**config.mk**
```make
export PLATFORM = ihp-sg13g2
export DESIGN_NAME = alu_share_arb_flat
export DESIGN_NICKNAME = d
export VERILOG_FILES = /design/src/rtl/alu_share_arb_if.sv /design/src/rtl/alu_share_arb.sv /design/src/flat_wrapper.sv
export SDC_FILE = /design/constraint.sdc
export NUM_CORES = 1
export LEC_CHECK = 0
export BUFFER_PORTS_ARGS = -buffer_cell sg13g2_buf_2
export CAP_MARGIN = 20
export CORE_MARGIN = 35
export CORE_UTILIZATION = 50
export DETAILED_ROUTE_END_ITERATION = 10
export GPL_ROUTABILITY_DRIVEN = 0
export PLACE_DENSITY = 0.89
export SLEW_MARGIN = 30
export SYNTH_ARGS = -nofsm -noshare
export SYNTH_HDL_FRONTEND = slang
export SYNTH_SLANG_ARGS = --single-unit
```
**constraint.sdc**
```tcl
create_clock -name clk -period 2.7 [get_ports clk]
set_input_delay 0.54 -clock clk [delete_from_list [all_inputs] [get_ports clk]]
set_output_delay 0.54 -clock clk [all_outputs]
set_load 0.01 [all_outputs]
```
**src/rtl/alu_share_arb_if.sv**
```systemverilog
// Bundle of requester, ALU and response signals around the shared ALU arbiter.
// The slave modport is the arbiter's view. The master modport is the view of
// the surrounding core, which holds the requesters, the ALU and the response
// consumers.
interface alu_share_arb_if #(
  parameter int XLEN = 32
) ();

  logic            req0_valid;
  logic            req0_ready;
  logic [XLEN-1:0] req0_in1;
  logic [XLEN-1:0] req0_in2;
  logic [3:0]      req0_funct;

  logic            req1_valid;
  logic            req1_ready;
  logic [XLEN-1:0] req1_in1;
  logic [XLEN-1:0] req1_in2;
  logic [3:0]      req1_funct;

  logic [XLEN-1:0] alu_in1;
  logic [XLEN-1:0] alu_in2;
  logic [3:0]      alu_funct;
  logic [XLEN-1:0] alu_out;

  logic            rsp0_valid;
  logic            rsp1_valid;
  logic [XLEN-1:0] rsp_data;
  logic            rsp0_ready;
  logic            rsp1_ready;

  modport slave (
    input  req0_valid, req0_in1, req0_in2, req0_funct,
    output req0_ready,
    input  req1_valid, req1_in1, req1_in2, req1_funct,
    output req1_ready,
    output alu_in1, alu_in2, alu_funct,
    input  alu_out,
    output rsp0_valid, rsp1_valid, rsp_data,
    input  rsp0_ready, rsp1_ready
  );

  modport master (
    output req0_valid, req0_in1, req0_in2, req0_funct,
    input  req0_ready,
    output req1_valid, req1_in1, req1_in2, req1_funct,
    input  req1_ready,
    input  alu_in1, alu_in2, alu_funct,
    output alu_out,
    input  rsp0_valid, rsp1_valid, rsp_data,
    output rsp0_ready, rsp1_ready
  );

endinterface

```
**src/rtl/alu_share_arb.sv**
```systemverilog
// Round-robin arbiter for the shared ALU. It serves two requesters and keeps
// a one-entry response buffer. The buffer can drain and refill in the same
// cycle, so one operation per cycle is sustained without backpressure.
module alu_share_arb #(
  parameter int XLEN = 32
) (
  input  logic            clk,
  input  logic            rst,
  alu_share_arb_if.slave  bus
);

  typedef enum logic {
    EMPTY = 1'b0,
    FULL  = 1'b1
  } state_t;

  state_t          state;
  state_t          state_next;
  logic            rsp_id;
  logic            rsp_id_next;
  logic            last_grant;
  logic            last_grant_next;
  logic [XLEN-1:0] rsp_data;
  logic [XLEN-1:0] rsp_data_next;

  logic            grant_any;
  logic            grant_id;
  logic            owner_ready;
  logic            issue_ok;
  logic            handshake;

  // Combinational grant. On a tie, the requester that did not win last time wins.
  always_comb begin
    grant_any = bus.req0_valid | bus.req1_valid;
    grant_id  = 1'b0;
    if (bus.req0_valid && bus.req1_valid) begin
      grant_id = ~last_grant;
    end else if (bus.req1_valid) begin
      grant_id = 1'b1;
    end
  end

  // Issue is allowed when the buffer is empty or is being drained this cycle.
  always_comb begin
    owner_ready    = rsp_id ? bus.rsp1_ready : bus.rsp0_ready;
    issue_ok       = (state == EMPTY) || owner_ready;
    bus.req0_ready = issue_ok & grant_any & ~grant_id;
    bus.req1_ready = issue_ok & grant_any & grant_id;
    handshake      = bus.req0_ready | bus.req1_ready;
  end

  // The ALU operand mux follows the grant even while stalled, so the operands
  // stay steady and do not swap between requesters.
  always_comb begin
    bus.alu_in1   = '0;
    bus.alu_in2   = '0;
    bus.alu_funct = 4'b0000;
    if (grant_any) begin
      if (grant_id) begin
        bus.alu_in1   = bus.req1_in1;
        bus.alu_in2   = bus.req1_in2;
        bus.alu_funct = bus.req1_funct;
      end else begin
        bus.alu_in1   = bus.req0_in1;
        bus.alu_in2   = bus.req0_in2;
        bus.alu_funct = bus.req0_funct;
      end
    end
  end

  // Next-state logic for the response buffer: refill on handshake, otherwise drain or hold.
  always_comb begin
    state_next      = state;
    rsp_id_next     = rsp_id;
    last_grant_next = last_grant;
    rsp_data_next   = rsp_data;
    if (handshake) begin
      state_next      = FULL;
      rsp_id_next     = grant_id;
      last_grant_next = grant_id;
      rsp_data_next   = bus.alu_out;
    end else if ((state == FULL) && owner_ready) begin
      state_next = EMPTY;
    end
  end

  // State registers. Reset discards any buffered result.
  always_ff @(posedge clk) begin
    if (rst) begin
      state      <= EMPTY;
      rsp_id     <= 1'b0;
      last_grant <= 1'b1;
      rsp_data   <= '0;
    end else begin
      state      <= state_next;
      rsp_id     <= rsp_id_next;
      last_grant <= last_grant_next;
      rsp_data   <= rsp_data_next;
    end
  end

  assign bus.rsp0_valid = (state == FULL) & ~rsp_id;
  assign bus.rsp1_valid = (state == FULL) & rsp_id;
  assign bus.rsp_data   = rsp_data;

endmodule
```
**src/flat_wrapper.sv**
```systemverilog
// flat-port wrapper written by rule: the top's interface ports become plain ports
module alu_share_arb_flat 
#(
  parameter int XLEN = 32
)
  (clk, rst, bus_req0_valid, bus_req0_in1, bus_req0_in2, bus_req0_funct, bus_req0_ready, bus_req1_valid, bus_req1_in1, bus_req1_in2, bus_req1_funct, bus_req1_ready, bus_alu_in1, bus_alu_in2, bus_alu_funct, bus_alu_out, bus_rsp0_valid, bus_rsp1_valid, bus_rsp_data, bus_rsp0_ready, bus_rsp1_ready);
  alu_share_arb_if #(.XLEN(XLEN)) bus_i ();
  input  logic clk;
  input  logic rst;
  input wire logic [$bits(bus_i.req0_valid)-1:0] bus_req0_valid;
  input wire logic [$bits(bus_i.req0_in1)-1:0] bus_req0_in1;
  input wire logic [$bits(bus_i.req0_in2)-1:0] bus_req0_in2;
  input wire logic [$bits(bus_i.req0_funct)-1:0] bus_req0_funct;
  output wire logic [$bits(bus_i.req0_ready)-1:0] bus_req0_ready;
  input wire logic [$bits(bus_i.req1_valid)-1:0] bus_req1_valid;
  input wire logic [$bits(bus_i.req1_in1)-1:0] bus_req1_in1;
  input wire logic [$bits(bus_i.req1_in2)-1:0] bus_req1_in2;
  input wire logic [$bits(bus_i.req1_funct)-1:0] bus_req1_funct;
  output wire logic [$bits(bus_i.req1_ready)-1:0] bus_req1_ready;
  output wire logic [$bits(bus_i.alu_in1)-1:0] bus_alu_in1;
  output wire logic [$bits(bus_i.alu_in2)-1:0] bus_alu_in2;
  output wire logic [$bits(bus_i.alu_funct)-1:0] bus_alu_funct;
  input wire logic [$bits(bus_i.alu_out)-1:0] bus_alu_out;
  output wire logic [$bits(bus_i.rsp0_valid)-1:0] bus_rsp0_valid;
  output wire logic [$bits(bus_i.rsp1_valid)-1:0] bus_rsp1_valid;
  output wire logic [$bits(bus_i.rsp_data)-1:0] bus_rsp_data;
  input wire logic [$bits(bus_i.rsp0_ready)-1:0] bus_rsp0_ready;
  input wire logic [$bits(bus_i.rsp1_ready)-1:0] bus_rsp1_ready;
  assign bus_i.req0_valid = bus_req0_valid;
  assign bus_i.req0_in1 = bus_req0_in1;
  assign bus_i.req0_in2 = bus_req0_in2;
  assign bus_i.req0_funct = bus_req0_funct;
  assign bus_req0_ready = bus_i.req0_ready;
  assign bus_i.req1_valid = bus_req1_valid;
  assign bus_i.req1_in1 = bus_req1_in1;
  assign bus_i.req1_in2 = bus_req1_in2;
  assign bus_i.req1_funct = bus_req1_funct;
  assign bus_req1_ready = bus_i.req1_ready;
  assign bus_alu_in1 = bus_i.alu_in1;
  assign bus_alu_in2 = bus_i.alu_in2;
  assign bus_alu_funct = bus_i.alu_funct;
  assign bus_i.alu_out = bus_alu_out;
  assign bus_rsp0_valid = bus_i.rsp0_valid;
  assign bus_rsp1_valid = bus_i.rsp1_valid;
  assign bus_rsp_data = bus_i.rsp_data;
  assign bus_i.rsp0_ready = bus_rsp0_ready;
  assign bus_i.rsp1_ready = bus_rsp1_ready;
  alu_share_arb #(.XLEN(XLEN)) u_core (.clk(clk), .rst(rst), .bus(bus_i));
endmodule
```
# Word level (Yosys, flattened, before mapping)
# Index checks and enable logic that the tools add are counted.
# classes
muxes	11
n_bitwise	11
reduce_logical	4
# ops
operator	count
2-to-1 mux 32 bit	4
2-to-1 mux 4 bit	2
AND 1 bit	5
2-to-1 mux 1 bit	5
inverter 1 bit	4
logical AND 1 bit	2
OR 1 bit	2
nonzero test 2 bit	1
logical OR 1 bit	1
# totals
output_inout_bits	104
ff_bits	35
elab_cells	30
inputBits	174

# Longest topological paths before layout
# Gate-level depths: netlist of the first run.
# logic_depth
word_depth	6
mapped_depth	7
ltp_nobuf	3

# Worst setup path before layout of the first run
# No wires, ideal clock.
# synth_timing
path_kind	input-to-output
from	in bus_req0_valid
to	out bus_alu_funct[0]
n_path_buf	4
t_required_ns	2.160
setup_slack_ns	1.025
arrival_ns	1.135
stages	7
cell_sequence	buf_16 > nand2_2 > buf_8 > and2_2 > buf_16 > buf_16 > o21ai_1
# synth_between
elab_chain_cells	4
elab_cells_between_ends	5
cone_classes	mux (3); bitwise (1); reduce/logical (1)
# synth_lines
item	line_no	text
from (decl)	flat_wrapper.sv:10	input wire logic [$bits(bus_i.req0_valid)-1:0] bus_req0_valid;
logical AND 1 bit	alu_share_arb.sv:36	if (bus.req0_valid && bus.req1_valid) begin
2-to-1 mux 1 bit	alu_share_arb.sv:36	
2-to-1 mux 4 bit	alu_share_arb.sv:59	if (grant_id) begin
2-to-1 mux 4 bit (*)	alu_share_arb.sv:58	if (grant_any) begin
to (decl)	flat_wrapper.sv:22	output wire logic [$bits(bus_i.alu_funct)-1:0] bus_alu_funct;
# Mark *: on every way between the ends. The rest lies on a longest branch, timed or not.

# Worst setup path in the final report of the first run
# layout_timing
from	in bus_req0_valid
to	out bus_alu_in1[6]
# layout_between
elab_chain_cells	4
elab_cells_between_ends	5
cone_classes	mux (3); bitwise (1); reduce/logical (1)
# layout_lines
item	line_no	text
logical AND 1 bit	alu_share_arb.sv:36	
2-to-1 mux 1 bit	alu_share_arb.sv:36	
2-to-1 mux 32 bit	alu_share_arb.sv:59	
2-to-1 mux 32 bit (*)	alu_share_arb.sv:58	
to (decl)	flat_wrapper.sv:20	output wire logic [$bits(bus_i.alu_in1)-1:0] bus_alu_in1;
# Marks and branches as above.

==> report_table.html, run 1 <==
<table>
<tr><th>Metric</th><th>Value</th></tr>
<tr><th colspan="2">Floorplan</th></tr>
<tr><td>Placement Rows</td><td>30</td></tr>
<tr><td>Core Region</td><td>~13000 sq um</td></tr>
<tr><td>Area of the die</td><td>35050 sq um</td></tr>
<tr><td>Die height</td><td>about 190 um</td></tr>
<tr><td>Io pins</td><td>roughly 280</td></tr>
<tr><td>Well Taps</td><td>0</td></tr>
<tr><td>Horizontal extent of the die</td><td>approximately 190 um</td></tr>
<tr><td>Starting Density</td><td>slightly above 50%</td></tr>
<tr><th colspan="2">GRT</th></tr>
<tr><td>Overflow left after global routing</td><td>0</td></tr>
<tr><td>Via count of the first global-routing pass</td><td>between 5000 and 6000</td></tr>
<tr><td>Antenna violations before repair</td><td>0</td></tr>
<tr><td>GRT Util Overall</td><td>between 10% and 20%</td></tr>
<tr><td>Global-route wire length before repair</td><td>between 40 and 50 mm</td></tr>
<tr><td>Pin count of the biggest net entering global routing</td><td>9</td></tr>
<tr><th colspan="2">Setup path</th></tr>
<tr><td>Bufs and invs on worst path</td><td>5</td></tr>
<tr><td>Crit path required time</td><td>between 2 and 2.5 ns</td></tr>
<tr><td>Max stage delay on crit path</td><td>approximately 0.2 ns</td></tr>
<tr><td>Worst setup path endpoint</td><td>bus_alu_in1[6]</td></tr>
<tr><td>Stages on the worst setup path</td><td>8</td></tr>
<tr><td>Critical path class</td><td>primary input to output pin</td></tr>
<tr><td>Reg2Reg Depth</td><td>6</td></tr>
<tr><td>Top fanout value on the critical path</td><td>8</td></tr>
<tr><td>CP dominant cell by count</td><td>buf_1</td></tr>
<tr><td>Worst Setup End Kind</td><td>output pin</td></tr>
<tr><td>Critical path's top delay family</td><td>buffers and inverters</td></tr>
<tr><td>Crit path max-delay cell type</td><td>buf_1</td></tr>
<tr><td>Crit Reg-Reg Startpoint</td><td>u_core.rsp_id</td></tr>
<tr><td>Data arrival, critical path</td><td>approximately 1.6 ns</td></tr>
<tr><td>Ordered list of cells on the worst path</td><td>buf_2 &gt; nand2_2 &gt; buf_1 &gt; buf_1 &gt; buf_1 &gt; nand3_1 &gt; o21ai_1 &gt; buf_2</td></tr>
<tr><td>Startpoint type of the worst setup path</td><td>primary input</td></tr>
<tr><td>Capturing point of the worst reg2reg path</td><td>u_core.bus.rsp_data[25]</td></tr>
<tr><td>R2R setup slack</td><td>roughly 1.3 ns</td></tr>
<tr><td>Critical path origin</td><td>bus_req0_valid</td></tr>
<tr><th colspan="2">CTS</th></tr>
<tr><td># Post-CTS Setup Buffers</td><td>0</td></tr>
<tr><td>TritonCTS clock tree</td><td>done</td></tr>
<tr><td>Clock transition at the register clock pins on the worst setup and hold paths after CTS</td><td>roughly 0.040 ns</td></tr>
<tr><td>Resized cells post-CTS</td><td>0</td></tr>
<tr><td>Clk Tree Root Cell</td><td>buf_4</td></tr>
<tr><td>CTS sink cnt</td><td>35</td></tr>
<tr><td>Hold_buf cts</td><td>0</td></tr>
<tr><td>Number of H-tree branching levels</td><td>3</td></tr>
<tr><td>Clock Latency Late Sink</td><td>approximately 0.22 ns</td></tr>
<tr><td>Maximum clock insertion buffer count</td><td>2</td></tr>
<tr><td>Clock buffer count from CTS</td><td>9</td></tr>
<tr><th colspan="2">Finish</th></tr>
<tr><td>Util after Layout</td><td>a little over two thirds</td></tr>
<tr><td>Multi-input gate area in the final layout</td><td>between 3000 and 4000 sq um</td></tr>
<tr><td>Register area</td><td>roughly 1700 sq um</td></tr>
<tr><td>Proportion of layout cells with a drive suffix above 1</td><td>33.94%</td></tr>
<tr><td>ANT cells</td><td>0</td></tr>
<tr><td>Number of nets in the layout</td><td>between 1000 and 1500</td></tr>
<tr><td>Number of fill cells in the layout</td><td>~690</td></tr>
<tr><td>Synthesis-to-layout area growth</td><td>35.76%</td></tr>
<tr><th colspan="2">Timing</th></tr>
<tr><td>Final TNS setup</td><td>0 ns</td></tr>
<tr><td>Final count of pins violating max slew</td><td>0</td></tr>
<tr><td>Worst Max-Slew Pin Slew</td><td>around 0.19 ns</td></tr>
<tr><td>Max Fclk</td><td>476.6 MHz</td></tr>
<tr><td>Pins over their fanout limit</td><td>0</td></tr>
<tr><td>Clock period minus final worst setup slack</td><td>between 2 and 2.5 ns</td></tr>
<tr><td>RSZ-0062 raised after global routing</td><td>no</td></tr>
<tr><td>Final setup vio count</td><td>0</td></tr>
<tr><td>Worst slew slack as a fraction of its limit</td><td>around 92%</td></tr>
<tr><td>Period utilization</td><td>77.71%</td></tr>
<tr><td>Clock Skews</td><td>0.005939 ns</td></tr>
<tr><td>Hold violation total from the final report</td><td>0</td></tr>
<tr><th colspan="2">Routing</th></tr>
<tr><td>Initial DRC Count</td><td>500</td></tr>
<tr><td>Wire length per cell</td><td>between 30 and 40 um</td></tr>
<tr><td>Count of TritonRoute iterations in the first routing pass</td><td>4</td></tr>
<tr><td>Metal3 wire length</td><td>14.27 mm</td></tr>
<tr><td>Vias after detailed routing</td><td>~5400</td></tr>
<tr><td>Sum of routed wire length over all layers</td><td>just under 30 mm</td></tr>
<tr><td>Post-route DRC violation count</td><td>0</td></tr>
<tr><td>Metal4 Wirelength</td><td>roughly 1.8 mm</td></tr>
<tr><td>Number of nets with antenna violations after detailed routing</td><td>0</td></tr>
<tr><td>Sum of routed wire segments on Metal2</td><td>approximately 13 mm</td></tr>
<tr><td>Average vias per placed instance</td><td>6.181</td></tr>
<tr><th colspan="2">Power and ir drop</th></tr>
<tr><td>Maximum vdd ir drop</td><td>between 0.004 and 0.005 V</td></tr>
<tr><td>Ratio of total power to cell area</td><td>roughly 170 nW/um^2</td></tr>
<tr><td>Power consumption</td><td>1.590 mW</td></tr>
<tr><td>Leak Pwr</td><td>about 300 nW</td></tr>
<tr><th colspan="2">Place</th></tr>
<tr><td>DP HPWL</td><td>roughly 26 mm</td></tr>
<tr><td>Number of port buffers</td><td>around 280</td></tr>
<tr><th colspan="2">Synthesis</th></tr>
<tr><td>Share of the synthesized area in the top cell type</td><td>between 20% and 30%</td></tr>
<tr><td>Most frequent cell after synthesis</td><td>nand3_1</td></tr>
<tr><td>Library cell with the largest summed area after synthesis</td><td>dfrbpq_1</td></tr>
<tr><td>Most used DFF post-synth</td><td>dfrbpq_1</td></tr>
<tr><td>Proportion of synthesized chip area in sequential cells</td><td>between 20% and 30%</td></tr>
<tr><td>Top cells by count, synth</td><td>101 x nand3_1, 100 x nand2_1, 96 x nand4_1</td></tr>
<tr><td>Register bit count reported by yosys</td><td>35</td></tr>
<tr><td>Count of synthesis-stage warnings from yosys</td><td>1</td></tr>
<tr><td>Netlist area before placement</td><td>between 6000 and 7000 sq um</td></tr>
<tr><td>Average footprint of a synthesized cell</td><td>around 13 sq um</td></tr>
<tr><td>Top cells by area in the synthesized netlist</td><td>dfrbpq_1 25%, nand4_1 15%, nand3_1 13%</td></tr>
<tr><td>Distinct cell type count of the synthesized netlist</td><td>26</td></tr>
<tr><td>Synth Instances</td><td>between 500 and 600</td></tr>
<tr><th colspan="2">Worst hold path</th></tr>
<tr><td>Path class of the lowest-slack min-delay path</td><td>register to register</td></tr>
<tr><th colspan="2">Flow run</th></tr>
<tr><td>Number of max-cap violations</td><td>0</td></tr>
<tr><th colspan="2">Outcome</th></tr>
<tr><td>Run status</td><td>complete, no violations</td></tr>
</table>
## layout by cell type, fill, tap and decap left out, types with 2 or more instances in the layout
cell type and count:
dfrbpq_1 35, o21ai_1 71, tiehi 35, inv_1 5
nor4_2 2, and4_1 2, and2_1 2, nand4_1 96
buf_1 94, nor2_2 2, or3_1 32, nand2_1 100
buf_4 9, nand3_1 101, nor2b_1 3, buf_2 280
## registers in the layout, summed over array words and instances, names as in the netlist
name,cells
u_core.state,1
u_core.rsp_id,1
u_core.last_grant,1
u_core.bus.rsp_data,32
## worst reg2reg max path, stage by stage, from the launching register on
cell	delay [ns]
dfrbpq_1	0.21
mux2_1	0.25
buf_1	0.18
buf_1	0.17
buf_1	0.19
or3_1	0.12
nand4_1	0.12
## power breakdown
part | internal, mW | switching [mW]
combinational | 0.230 | 0.308
clock | 0.128 | 0.130
sequential | 0.765 | 0.0290
total | 1.12 | 0.467
## cells by family after synthesis
kind of cell / synth area share [%]
muxes: 0.2641
DFF: 24.96
buffers and inverters: 17.30
AOI/OAI and AO/OA: 9.377
and+or+nand+nor: 47.99
other: 0.1057
## how the worst min path moves through the flow
stage                                  startpoint                 endpoint  slack [ns]  cells past startpoint
after floorplan                     u_core.rsp_id            u_core.rsp_id        0.36                      3
after global placement    u_core.bus.rsp_data[18]  u_core.bus.rsp_data[18]        0.35                      2
after detailed placement  u_core.bus.rsp_data[27]  u_core.bus.rsp_data[27]        0.36                      2
after CTS                 u_core.bus.rsp_data[27]  u_core.bus.rsp_data[27]        0.37                      2
after global routing       u_core.bus.rsp_data[2]   u_core.bus.rsp_data[2]        0.40                      2
final                     u_core.bus.rsp_data[27]  u_core.bus.rsp_data[27]        0.37                      2
## final cells by class
type	instances	area share, %
clock inverter	5	0.2918
sequential	35	18.39
clock buffer	9	1.401
tie	35	2.724
inverter	2	0.1946
timing repair buffer	374	34.55
multi-input combinational	418	42.45
## routing by layer
metal | global-route usage, % | share of wire (%)
Metal3 | 18.18 | 49
Metal4 | 0.3291 | 6.3
Metal5 | 0 | 0.027
Metal2 | 24.05 | 45
## stage by stage
stage	cells	hold slack, ns	worst slack (ns)	area, sq um
final	878	0.3726	0.6019	9326
after global routing	878	0.4031	0.4806	9326
after CTS	878	0.3715	0.6206	9326
after detailed placement	864	0.3605	0.6234	9168
after global placement	864	0.3516	0.6955	9168
after floorplan	563	0.3621	1.025	7116
(Power assumes the default switching activity.)
==> run 2: changes to the inputs <==
--- a/config.mk
+++ b/config.mk
@@ -8,10 +8,10 @@
 export BUFFER_PORTS_ARGS = -buffer_cell sg13g2_buf_2
 export CAP_MARGIN = 20
 export CORE_MARGIN = 35
-export CORE_UTILIZATION = 50
+export CORE_UTILIZATION = 42
 export DETAILED_ROUTE_END_ITERATION = 10
 export GPL_ROUTABILITY_DRIVEN = 0
-export PLACE_DENSITY = 0.89
+export PLACE_DENSITY = 0.8
 export SLEW_MARGIN = 30
 export SYNTH_ARGS = -nofsm -noshare
 export SYNTH_HDL_FRONTEND = slang
==> constraint.sdc (replaced) <==
create_clock -name clk -period 1.9 [get_ports clk]
set_input_delay 0.38 -clock clk [delete_from_list [all_inputs] [get_ports clk]]
set_output_delay 0.38 -clock clk [all_outputs]
set_load 0.01 [all_outputs]
==> run 2 against run 1 <==
  * Clock power grew 43%
  * Non-clock buffer count up 14
  * Clock-buffer cell count stayed put
  * Flip-flop and latch count unchanged
  * Critical path depth fell by 1
  * Largest cell class unchanged
  * Highest routed layer unchanged
==> report_table.html, run 2 (same netlist as run 1, synthesis figures left out) <==
<table>
<tr><th>Metric</th><th>Value</th></tr>
<tr><th colspan="2">Flow run</th></tr>
<tr><td>Number of max-cap violations</td><td>0</td></tr>
<tr><th colspan="2">GRT</th></tr>
<tr><td>Pin count of the biggest net entering global routing</td><td>9</td></tr>
<tr><td>Via count of the first global-routing pass</td><td>between 5000 and 6000</td></tr>
<tr><td>GRT Util Overall</td><td>9.336%</td></tr>
<tr><td>Antenna violations before repair</td><td>0</td></tr>
<tr><td>Overflow left after global routing</td><td>0</td></tr>
<tr><td>Global-route wire length before repair</td><td>around 40 mm</td></tr>
<tr><th colspan="2">Finish</th></tr>
<tr><td>Final design instance area without fill</td><td>around 9500 sq um</td></tr>
<tr><td>Number of fill cells in the layout</td><td>882</td></tr>
<tr><td>Synthesis-to-layout area growth</td><td>37.61%</td></tr>
<tr><td>Most frequent cells in the layout</td><td>285 x buf_2, 102 x buf_1, 101 x nand3_1</td></tr>
<tr><td>Non-filler instance count after layout</td><td>a little under 900</td></tr>
<tr><td>Multi-input gate area in the final layout</td><td>3959 sq um</td></tr>
<tr><td>Register area</td><td>1715 sq um</td></tr>
<tr><td>ANT cells</td><td>0</td></tr>
<tr><td>Max FFs per register</td><td>32</td></tr>
<tr><td>Leading cell type in the layout, fill and taps excluded</td><td>buf_2</td></tr>
<tr><td>Proportion of layout cells with a drive suffix above 1</td><td>34.08%</td></tr>
<tr><td>Register with the highest flop count</td><td>u_core.bus.rsp_data</td></tr>
<tr><td>Number of nets in the layout</td><td>1063</td></tr>
<tr><th colspan="2">Floorplan</th></tr>
<tr><td>Starting Density</td><td>around 43%</td></tr>
<tr><td>Area of the die</td><td>slightly below 40000 sq um</td></tr>
<tr><td>Core Region</td><td>approximately 16000 sq um</td></tr>
<tr><td>Placement Rows</td><td>33</td></tr>
<tr><td>Die height</td><td>between 150 and 200 um</td></tr>
<tr><td>Io pins</td><td>around 280</td></tr>
<tr><td>Horizontal extent of the die</td><td>roughly 200 um</td></tr>
<tr><td>Well Taps</td><td>0</td></tr>
<tr><th colspan="2">Setup path</th></tr>
<tr><td>Critical path's top delay family</td><td>buffers and inverters</td></tr>
<tr><td>Bufs and invs on worst path</td><td>4</td></tr>
<tr><td>Top fanout value on the critical path</td><td>8</td></tr>
<tr><td>CP dominant cell by count</td><td>buf_2</td></tr>
<tr><td>Crit path max-delay cell type</td><td>and2_2</td></tr>
<tr><td>Worst Setup End Kind</td><td>output pin</td></tr>
<tr><td>Data arrival, critical path</td><td>around 1.3 ns</td></tr>
<tr><td>Max stage delay on crit path</td><td>around 0.17 ns</td></tr>
<tr><td>Crit path required time</td><td>~1.5 ns</td></tr>
<tr><td>Startpoint type of the worst setup path</td><td>primary input</td></tr>
<tr><td>Ordered list of cells on the worst path</td><td>buf_2 &gt; nand2_2 &gt; and2_2 &gt; buf_2 &gt; buf_1 &gt; o21ai_1 &gt; buf_2</td></tr>
<tr><td>Critical path class</td><td>primary input to output pin</td></tr>
<tr><th colspan="2">Place</th></tr>
<tr><td>Placed cell area</td><td>between 9000 and 10000 sq um</td></tr>
<tr><td>Cell count after placement</td><td>878</td></tr>
<tr><td>DP HPWL</td><td>between 20 and 30 mm</td></tr>
<tr><td>Number of port buffers</td><td>roughly 280</td></tr>
<tr><th colspan="2">Routing</th></tr>
<tr><td>Sum of routed wire segments on Metal2</td><td>~13 mm</td></tr>
<tr><td>Number of nets with antenna violations after detailed routing</td><td>0</td></tr>
<tr><td>Count of TritonRoute iterations in the first routing pass</td><td>5</td></tr>
<tr><td>Highest routing layer actually used</td><td>Metal5</td></tr>
<tr><td>Sum of routed wire length over all layers</td><td>slightly below 30 mm</td></tr>
<tr><td>Average vias per placed instance</td><td>6.101</td></tr>
<tr><td>Initial DRC Count</td><td>approximately 500</td></tr>
<tr><td>Wire length per cell</td><td>32.49 um</td></tr>
<tr><td>Metal4 Wirelength</td><td>1.409 mm</td></tr>
<tr><td>Vias after detailed routing</td><td>5442</td></tr>
<tr><td>Metal3 wire length</td><td>14.66 mm</td></tr>
<tr><td>Post-route DRC violation count</td><td>0</td></tr>
<tr><th colspan="2">Power and ir drop</th></tr>
<tr><td>Ratio of total power to cell area</td><td>between 200 and 250 nW/um^2</td></tr>
<tr><td>Maximum vdd ir drop</td><td>approximately 0.0030 V</td></tr>
<tr><td>Leak Pwr</td><td>465.7 nW</td></tr>
<tr><th colspan="2">Timing</th></tr>
<tr><td>Worst slew slack as a fraction of its limit</td><td>a little over 90%</td></tr>
<tr><td>Final count of pins violating max slew</td><td>0</td></tr>
<tr><td>Pins over their fanout limit</td><td>0</td></tr>
<tr><td>Hold violation total from the final report</td><td>0</td></tr>
<tr><td>Max Fclk</td><td>between 500 and 600 MHz</td></tr>
<tr><td>Clock period minus final worst setup slack</td><td>approximately 1.7 ns</td></tr>
<tr><td>Final setup vio count</td><td>0</td></tr>
<tr><td>Period utilization</td><td>89.37%</td></tr>
<tr><td>Clock Skews</td><td>between 0.005 and 0.006 ns</td></tr>
<tr><td>Final TNS setup</td><td>0 ns</td></tr>
<tr><td>RSZ-0062 raised after global routing</td><td>no</td></tr>
<tr><td>Worst Max-Slew Pin Slew</td><td>0.1897 ns</td></tr>
<tr><th colspan="2">CTS</th></tr>
<tr><td>Clock Latency Late Sink</td><td>between 0.2 and 0.25 ns</td></tr>
<tr><td>Clock buffer count from CTS</td><td>9</td></tr>
<tr><td>Clk Tree Root Cell</td><td>buf_4</td></tr>
<tr><td>Number of H-tree branching levels</td><td>3</td></tr>
<tr><td>TritonCTS clock tree</td><td>done</td></tr>
<tr><td># Post-CTS Setup Buffers</td><td>0</td></tr>
<tr><td>Resized cells post-CTS</td><td>0</td></tr>
<tr><td>Maximum clock insertion buffer count</td><td>2</td></tr>
<tr><td>Clock transition at the register clock pins on the worst setup and hold paths after CTS</td><td>0.04 ns</td></tr>
<tr><td>CTS sink cnt</td><td>35</td></tr>
<tr><td>Hold_buf cts</td><td>0</td></tr>
<tr><th colspan="2">Worst hold path</th></tr>
<tr><td>Path class of the lowest-slack min-delay path</td><td>primary input to register</td></tr>
<tr><th colspan="2">Outcome</th></tr>
<tr><td>Run status</td><td>complete, no violations</td></tr>
</table>
run 2: cell types whose count changed in the layout (fill, tap and decap cells not counted), sizes merged:
cell,before,now
buf,383,397
run 2: final timing paths:
kind / from / to / slack (ns) / cells after the start
setup reg to reg: u_core.rsp_id / u_core.bus.rsp_data[21] / 0.61 / 6
hold reg to reg: u_core.bus.rsp_data[22] / u_core.bus.rsp_data[22] / 0.37 / 2
hold / removal: bus_alu_out[5] / u_core.bus.rsp_data[5] / 0.37 / 3
setup / recovery: bus_req0_valid / bus_alu_in2[25] / 0.20 / 7
run 2: layout make-up:
class / count / share of cell area (%)
multi-input cells: 418 / 41.88
tie cells: 35 / 2.687
inverters: 2 / 0.1919
clock inverters: 5 / 0.2879
repair buffers: 388 / 35.43
clock buffers: 9 / 1.382
flip-flops and latches: 35 / 18.14
run 2: worst register-to-register path: stages, from the launching register on:
cell and delay (ns):
dfrbpq_1 0.21, mux2_1 0.18, buf_1 0.15, buf_1 0.18, buf_1 0.18, or3_1 0.12, nand4_1 0.13
run 2: per-stage QoR:
step                      util (%)  hold WS (ns)  setup WS [ns]  power, mW
after floorplan                  -        0.3621         0.5451      1.581
after global placement       58.36        0.3528         0.2693      1.883
after detailed placement     58.36        0.3585         0.2094      1.910
after CTS                    59.35        0.3495         0.1903      2.286
after global routing         59.35        0.3481        0.07055      2.385
final                        59.35        0.3659         0.2020      2.275
run 2: power breakdown:
part	internal, mW	switching [mW]
sequential	1.09	0.0400
clock	0.181	0.188
combinational	0.335	0.442
total	1.60	0.671
run 2: metal layers:
layer | global-route usage (%) | vias up
Metal1 | - | 2655
Metal4 | 0.3112 | 6
Metal5 | 0 | -
Metal2 | 20.52 | 2502
Metal3 | 16.85 | 279
